**src/rtl/boolean_sweep_pkg.sv**
```systemverilog
// Shared definitions for the Boolean-function sweep/capture stage:
// FSM state encoding and the truth-table width helper.
package boolean_sweep_pkg;

    typedef enum logic [1:0] {
        ST_IDLE  = 2'd0,
        ST_DRIVE = 2'd1,
        ST_CHECK = 2'd2
    } state_t;

    // Truth-table width for a function of n_in inputs.
    function automatic int tt_width(input int n_in);
        return 1 << n_in;
    endfunction

endpackage

```
**src/rtl/lsb_priority_enc.sv**
```systemverilog
// Lowest-set-bit priority encoder: returns the index of the least significant
// set bit of vec, plus a flag telling whether any bit is set at all.
module lsb_priority_enc
    import boolean_sweep_pkg::*;
#(
    parameter int N_IN = 3
) (
    input  logic [tt_width(N_IN)-1:0] vec,
    output logic [N_IN-1:0]           idx,
    output logic                      any
);

    // NOTE: every always_comb output gets a default before any branch, so no
    // path leaves it unassigned and no latch is inferred.
    always_comb begin
        idx = '0;
        any = 1'b0;
        // Scan from the top down so the lowest set bit is the last one written.
        for (int i = tt_width(N_IN) - 1; i >= 0; i--) begin
            if (vec[i]) begin
                idx = N_IN'(i);
                any = 1'b1;
            end
        end
    end

endmodule

```
**src/rtl/boolean_sweep_capture.sv**
```systemverilog
// Sweep stage for a combinational Boolean block: drives every input vector for
// HOLD cycles, captures y on the last hold cycle and compares the table to exp_tt.
module boolean_sweep_capture
    import boolean_sweep_pkg::*;
#(
    parameter int N_IN = 3,
    parameter int HOLD = 10
) (
    input  logic                      clk,
    input  logic                      rst_n,
    input  logic                      start,
    input  logic [tt_width(N_IN)-1:0] exp_tt,
    output logic [N_IN-1:0]           vec_o,
    input  logic                      y_i,
    output logic                      busy,
    output logic                      done,
    output logic                      pass,
    output logic [tt_width(N_IN)-1:0] tt_o,
    output logic [N_IN-1:0]           fail_idx
);

    localparam int TT_W = tt_width(N_IN);
    localparam int HC_W = $clog2(HOLD + 1);
    localparam logic [HC_W-1:0] HOLD_LAST = HC_W'(HOLD - 1);
    localparam logic [N_IN:0]   IDX_LAST  = (N_IN + 1)'(TT_W - 1);

    state_t            state, state_next;
    logic [N_IN:0]     idx;
    logic [HC_W-1:0]   hold_cnt;
    logic [TT_W-1:0]   exp_q;
    logic              hold_end;
    logic              last_vec;
    logic [N_IN-1:0]   enc_idx;
    logic              enc_any;

    lsb_priority_enc #(.N_IN(N_IN)) u_fail_enc (
        .vec (tt_o ^ exp_q),
        .idx (enc_idx),
        .any (enc_any)
    );

    always_comb begin
        hold_end   = (hold_cnt == HOLD_LAST);
        last_vec   = (idx == IDX_LAST);
        state_next = state;
        unique case (state)
            ST_IDLE:  if (start) state_next = ST_DRIVE;
            ST_DRIVE: if (hold_end && last_vec) state_next = ST_CHECK;
            ST_CHECK: state_next = ST_IDLE;
            default:  state_next = ST_IDLE;
        endcase
    end

    // NOTE: sequential state uses non-blocking assignments so every register
    // sees the pre-edge values; reset is synchronous, sampled at the edge.
    always_ff @(posedge clk) begin
        if (!rst_n) state <= ST_IDLE;
        else        state <= state_next;
    end

    always_ff @(posedge clk) begin
        if (!rst_n) begin
            idx      <= '0;
            hold_cnt <= '0;
            exp_q    <= '0;
            vec_o    <= '0;
            busy     <= 1'b0;
            done     <= 1'b0;
            pass     <= 1'b0;
            tt_o     <= '0;
            fail_idx <= '0;
        end else begin
            done <= 1'b0;
            unique case (state)
                ST_IDLE: begin
                    vec_o <= '0;
                    if (start) begin
                        idx      <= '0;
                        hold_cnt <= '0;
                        tt_o     <= '0;
                        pass     <= 1'b0;
                        fail_idx <= '0;
                        exp_q    <= exp_tt;
                        busy     <= 1'b1;
                    end
                end
                ST_DRIVE: begin
                    if (hold_end) begin
                        tt_o[idx[N_IN-1:0]] <= y_i;
                        hold_cnt            <= '0;
                        // The last vector stays on vec_o through the CHECK cycle.
                        if (!last_vec) begin
                            idx   <= idx + 1'b1;
                            vec_o <= idx[N_IN-1:0] + 1'b1;
                        end
                    end else begin
                        hold_cnt <= hold_cnt + 1'b1;
                    end
                end
                ST_CHECK: begin
                    pass     <= (tt_o == exp_q);
                    fail_idx <= enc_any ? enc_idx : '0;
                    done     <= 1'b1;
                    busy     <= 1'b0;
                    vec_o    <= '0;
                end
                default: ;
            endcase
        end
    end

endmodule

```
**config.mk**
```make
export PLATFORM = ihp-sg13g2
export DESIGN_NAME = boolean_sweep_capture
export DESIGN_NICKNAME = d
export VERILOG_FILES = /design/src/rtl/boolean_sweep_pkg.sv /design/src/rtl/lsb_priority_enc.sv /design/src/rtl/boolean_sweep_capture.sv
export SDC_FILE = /design/constraint.sdc
export NUM_CORES = 1
export LEC_CHECK = 0
export BUFFER_PORTS_ARGS = -buffer_cell sg13g2_buf_2
export CORE_MARGIN = 25
export CORE_UTILIZATION = 50
export CTS_CLUSTER_SIZE = 7
export DETAILED_ROUTE_END_ITERATION = 12
export GPL_TIMING_DRIVEN = 0
export PLACE_DENSITY = 0.8
export SLEW_MARGIN = 20
export SYNTH_ARGS = -nofsm -noshare
export SYNTH_HDL_FRONTEND = slang
export SYNTH_SLANG_ARGS = --single-unit
```
**constraint.sdc**
```tcl
create_clock -name clk -period 2.98 [get_ports clk]
set_input_delay 0.596 -clock clk [delete_from_list [all_inputs] [get_ports clk]]
set_output_delay 0.596 -clock clk [all_outputs]
set_load 0.05 [all_outputs]
```
==> metrics, run 1 <==
Max VDD drop approximately 1400 µV; Pre-antenna DRT Iters 4; number of global-route vias before repair 1665; final setup vio count 0; tapcell count 0; via count 1697; Startpoint Class flop; synthesis warning total 1; postcts setup bufs 0; most common library cells after synthesis dfrbpq_1, o21ai_1, a21oi_1, nand2_1, nor3_1; register area share after synthesis 0.485; post-cts hold buffer count 0; die area 0.0180 mm²; Syn Area/Cell around 16 µm²; register area around 0.0017 mm²; f_max 0.749 GHz; WL Metal4 approximately 450 µm; Core Area ~0.0066 mm²; area occupied by multi-input gates ~0.0016 mm²; period utilization 0.448; CTS tree done; 1st-iter DRT viols ~140; Power Density ~220 mW/mm²; Hold Path Class reg -> reg; n_diodes 0; DR DRC count 0; CP max stage cell dfrbpq_1; # clock sinks 35; min Tclk post-route roughly 1300 ps; CP Data Arrival Time between 1000 and 1500 ps; Setup crit end kind flop; initial antenna violation count 0; Hold WS between 200 and 300 ps; CTS max path bufs 2; CTS clock-pin slew for the worst setup and hold paths about 40 ps; Crit. Startpoint state[0]; cell leakage power about 170 nW; DIE HEIGHT 134 µm; total power around 950 µW; Setup CP Type reg -> reg; pre-CTS setup slack roughly 1400 ps; most common cell in the synthesized netlist dfrbpq_1; outcome finished, final reports clean; Crit path largest cell delay 200 ps; routed wire length a little over 7000 µm; share of post-route cells with drive strength above 1 0.160; register bit count reported by yosys 35; area leader, netlist dfrbpq_1; worst rel slew slack 0.868; Least-Margin Pin Slew between 300 and 400 ps; clk_skew about 5.7 ps; Metal2 wire length around 3700 µm; RD Place Congestion roughly 0.5; placed cell areas between 0.004 and 0.005 mm²; CP max FO 8; Metal3 wire len 2860 µm; main flop type after synthesis dfrbpq_1; PnR worst setup slack 1640 ps; Routed WL per cell about 24 µm; fill count roughly 350; Worst Hold Launch fail_idx[2]; most used cell, CP buf_1; Routed Antenna Nets 0; max-fanout violation count 0; RSZ-0062 raised after global routing no; port bufs 27; post-CTS resize count 0; worst skew pair latency between 200 and 250 ps; top-area cell type share of the netlist area 0.485; I/O pins 29; FF-to-FF Start state[0]; Max Slew Vio Count 0; Tot GR Track Use 0.0562; Final Hold Viols 0; Nets between 300 and 400; Area Growth Syn to Fin 20.4%; Post-DP HPWL roughly 5600 µm; # rows 21; vias per cell approximately 5.7; Final TNS setup 0 ps; worst path cell trace buf_8, buf_1, nor2_1, or2_1, buf_2, buf_1, nor3_1, o21ai_1; Critical Path RT ~3100 ps; first-pass GRT wire length 10900 µm; Cells after Synth roughly 220; grt ovf 0; maxcap violations 0; H-tree depth 3; largest net degree at the start of global routing 9; Num CTS Buffers 9; Die Wd roughly 130 µm; design area about 0.0043 mm²; Starting Density 0.533; CTS root buffer buf_4; Yosys cell types 29; synthesized area 0.00353 mm²; Area contributors post-synth dfrbpq_1, o21ai_1, a21oi_1, mux2_1, nor3_1
state kept, by name, indices dropped and copies added (netlist names):
signal and flops:
vec_o 3, tt_o 8, exp_q 8, idx 4, state 2, pass 1, done 1, busy 1
hold_cnt 4, fail_idx 3
layer usage:
| metal | GRT usage | part of all wire | up-vias |
|---|---|---|---|
| Metal1 | - | - | 908 |
| Metal3 | 0.0801 | 0.40 | 79 |
| Metal4 | 0.00103 | 0.063 | 2 |
| Metal2 | 0.152 | 0.53 | 708 |
| Metal5 | 0 | 0.0034 | - |
path summary, 6_finish.rpt:
path	slack, ps	end	depth (start not counted)
max	1640	tt_o[0]	8
min	290	fail_idx[2]	2
max reg2reg	1640	tt_o[0]	8
min reg2reg	290	fail_idx[2]	2
through the flow:
| stage | util | std cells |
|---|---|---|
| global placement | 0.607 | 276 |
| global route | 0.642 | 300 |
| finish | 0.642 | 300 |
| floorplan | - | 249 |
| CTS | 0.642 | 300 |
| detailed placement | 0.618 | 286 |
where the power goes:
group / switching, mW / internal (mW) / total, mW
clock network: 0.115 / 0.116 / 0.230
registers: 0.00462 / 0.645 / 0.650
logic: 0.0430 / 0.0296 / 0.0725
cell usage in the layout (no fill, tap or decap), drive strengths merged:
cell type  Yosys  routed
nand3b         2       2
and3           2       2
o21ai         21      21
a22oi          1       1
nor2b          8       8
nand4          2       2
tiehi          1      35
nor2           9       9
nand2         17      17
or2            1       1
buf           10      56
dfrbpq        35      35
a21oi         20      20
mux2           9       9
xor2           2       2
nor4           6       6
nand3         15      15
a221oi         2       2
and4           1       1
xnor2          8       8
nor3          16      16
and2          13      13
inv            7      12
nand2b         7       7
critical path: cells and delay by family, from the launching register on:
family	cells	cell delay (ps)
buf+inv	4	500
simple gates	3	420
compound gates	1	110
flops	1	200
cell type report:
| class | instances | area share |
|---|---|---|
| clock buffers | 9 | 0.0307 |
| multi-input cells | 162 | 0.386 |
| flip-flops and latches | 35 | 0.403 |
| repair buffers | 37 | 0.0746 |
| clock inverters | 5 | 0.00640 |
| tie cells | 35 | 0.0597 |
| plain buffers | 10 | 0.0303 |
| inverters | 7 | 0.00896 |
cell families after synthesis:
kind of cell	Yosys count	share of synthesized area
DFF	35	0.485
xor gates and xnor gates	10	0.0411
other	1	0.00205
and+or+nand+nor	99	0.260
muxes	9	0.0462
AOI/OAI and AO/OA	44	0.118
buffers and inverters	17	0.0473
No activity file was read; power rests on OpenSTA's default activity.
==> inputs of run 2 (changes only) <==
--- a/config.mk
+++ b/config.mk
@@ -11,7 +11,7 @@
 export CTS_CLUSTER_SIZE = 7
 export DETAILED_ROUTE_END_ITERATION = 12
 export GPL_TIMING_DRIVEN = 0
-export PLACE_DENSITY = 0.8
+export PLACE_DENSITY = 0.83
 export SLEW_MARGIN = 20
 export SYNTH_ARGS = -nofsm -noshare
 export SYNTH_HDL_FRONTEND = slang
==> constraint.sdc (replaced) <==
create_clock -name clk -period 1.2 [get_ports clk]
set_input_delay 0.24 -clock clk [delete_from_list [all_inputs] [get_ports clk]]
set_output_delay 0.24 -clock clk [all_outputs]
set_load 0.05 [all_outputs]
==> metrics, run 2 (synthesis gave the netlist of run 1 again) <==
gr busiest metal Metal2; most used cell, CP buf_2; final setup vio count 0; CTS max path bufs 2; cell leakage power approximately 160 nW; number of global-route vias before repair approximately 1700; WP buf/inv 4; DR DRC count 0; Die Wd roughly 130 µm; f_max a little under 0.9 GHz; H-tree depth 3; Critical Path RT between 1000 and 1500 ps; Core Area approximately 0.0066 mm²; Setup CP Type reg -> reg; Starting Density 0.533; total power 2.37 mW; via count 1731; Final Hold Viols 0; area occupied by multi-input gates ~0.0017 mm²; CP max FO 8; Hold Path Class in -> reg; GRT Metal4 Usage 0.00206; Pre-antenna DRT Iters 4; Routed Antenna Nets 0; CP max stage cell dfrbpq_1; Post-DP HPWL roughly 5600 µm; Area Growth Syn to Fin 22.8%; I/O pins 29; RD Place Congestion 0.507; fill count ~340; post-cts hold buffer count 0; share of post-route cells with drive strength above 1 0.197; WL Metal4 roughly 340 µm; grt ovf 0; max-fanout violation count 0; Crit path largest cell delay roughly 190 ps; Tot GR Track Use 0.0553; clk_skew around 3.8 ps; initial antenna violation count 0; Final Util 0.654; worst skew pair latency 220 ps; min Tclk post-route between 1000 and 1500 ps; Setup crit end kind flop; register area roughly 0.0017 mm²; GR Layer Usage Metal3 0.0817; Power Density between 500 and 600 mW/mm²; # rows 21; largest net degree at the start of global routing 9; routed wire length between 7000 and 8000 µm; family with the most delay on the worst path buffers and inverters; Max VDD drop 2380 µV; first-pass GRT wire length between 10000 and 15000 µm; CTS tree done; Num CTS Buffers 9; 1st-iter DRT viols between 80 and 90; CP Data Arrival Time about 1300 ps; DIE HEIGHT between 100 and 150 µm; CTS clock-pin slew for the worst setup and hold paths ~40 ps; Metal3 wire len between 2000 and 3000 µm; Max Slew Vio Count 0; n_diodes 0; placed cell areas between 0.004 and 0.005 mm²; tapcell count 0; vias per cell approximately 5.7; # clock sinks 35; most frequent cells in the layout buf_2, dfrbpq_1, tiehi; maxcap violations 0; Top Registers exp_q: 8 flops, tt_o: 8 flops; period utilization 0.953; outcome finished, final reports clean; PnR worst setup slack between 50 and 60 ps; worst rel slew slack 0.903; worst path cell trace buf_8, buf_2, nor3_1, buf_2, buf_4, mux2_1, and2_1; CTS root buffer buf_4; commonest non-fill, non-tap cell in the layout buf_2; Startpoint Class flop; pre-CTS setup slack -112 ps; Metal2 wire length about 3800 µm; die area 0.0180 mm²; Nets 313; port bufs 27; Metal2 Use GR 0.145; Least-Margin Pin Slew roughly 240 ps; Routed WL per cell roughly 23 µm; design area approximately 0.0043 mm²
run 2: metal layers:
layer	up-vias	share of wire
Metal5	-	0
Metal4	0	0.048
Metal3	53	0.42
Metal2	759	0.53
Metal1	919	-
run 2: tightest hold or removal path: cells and delay by family:
kind	cells	cell delay [ps]
buf+inv	1	80
compound gates	1	90
simple gates	1	50
run 2: through the flow:
stage | hold slack [ps] | TNS (ps) | std cells
floorplan | 285 | 0 | 249
global placement | 278 | 0 | 276
detailed placement | 286 | -1220 | 286
CTS | 258 | 0 | 302
global route | 265 | -0.591 | 304
finish | 266 | 0 | 304
run 2: worst paths after layout:
| path | from | to | slack [ps] | cells past startpoint |
|---|---|---|---|---|
| worst max-delay path | state[0] | exp_q[5] | 60 | 7 |
| worst min-delay path | start | busy | 270 | 3 |
| worst max register to register | state[0] | exp_q[5] | 60 | 7 |
| worst min register to register | fail_idx[2] | fail_idx[2] | 290 | 2 |
run 2: final cells by class:
type	instances	area share
repair buffers	41	0.0853
clock inverters	5	0.00627
flip-flops and latches	35	0.395
inverters	7	0.00878
plain buffers	10	0.0297
clock buffers	9	0.0301
tie cells	35	0.0586
multi-input cells	162	0.386
run 2: timing repair:
item,CTS,global route
gates cloned,0,0
endpoints found under the setup margin,20,28
endpoints found under the hold margin,0,0
pin swaps,0,2
resized for setup,4,9
setup buffers,2,2
run 2: report_power, final:
group / total (mW) / internal (mW) / switching, mW
sequential: 1.61 / 1.60 / 0.0117
clock: 0.567 / 0.287 / 0.280
combinational: 0.189 / 0.0787 / 0.110
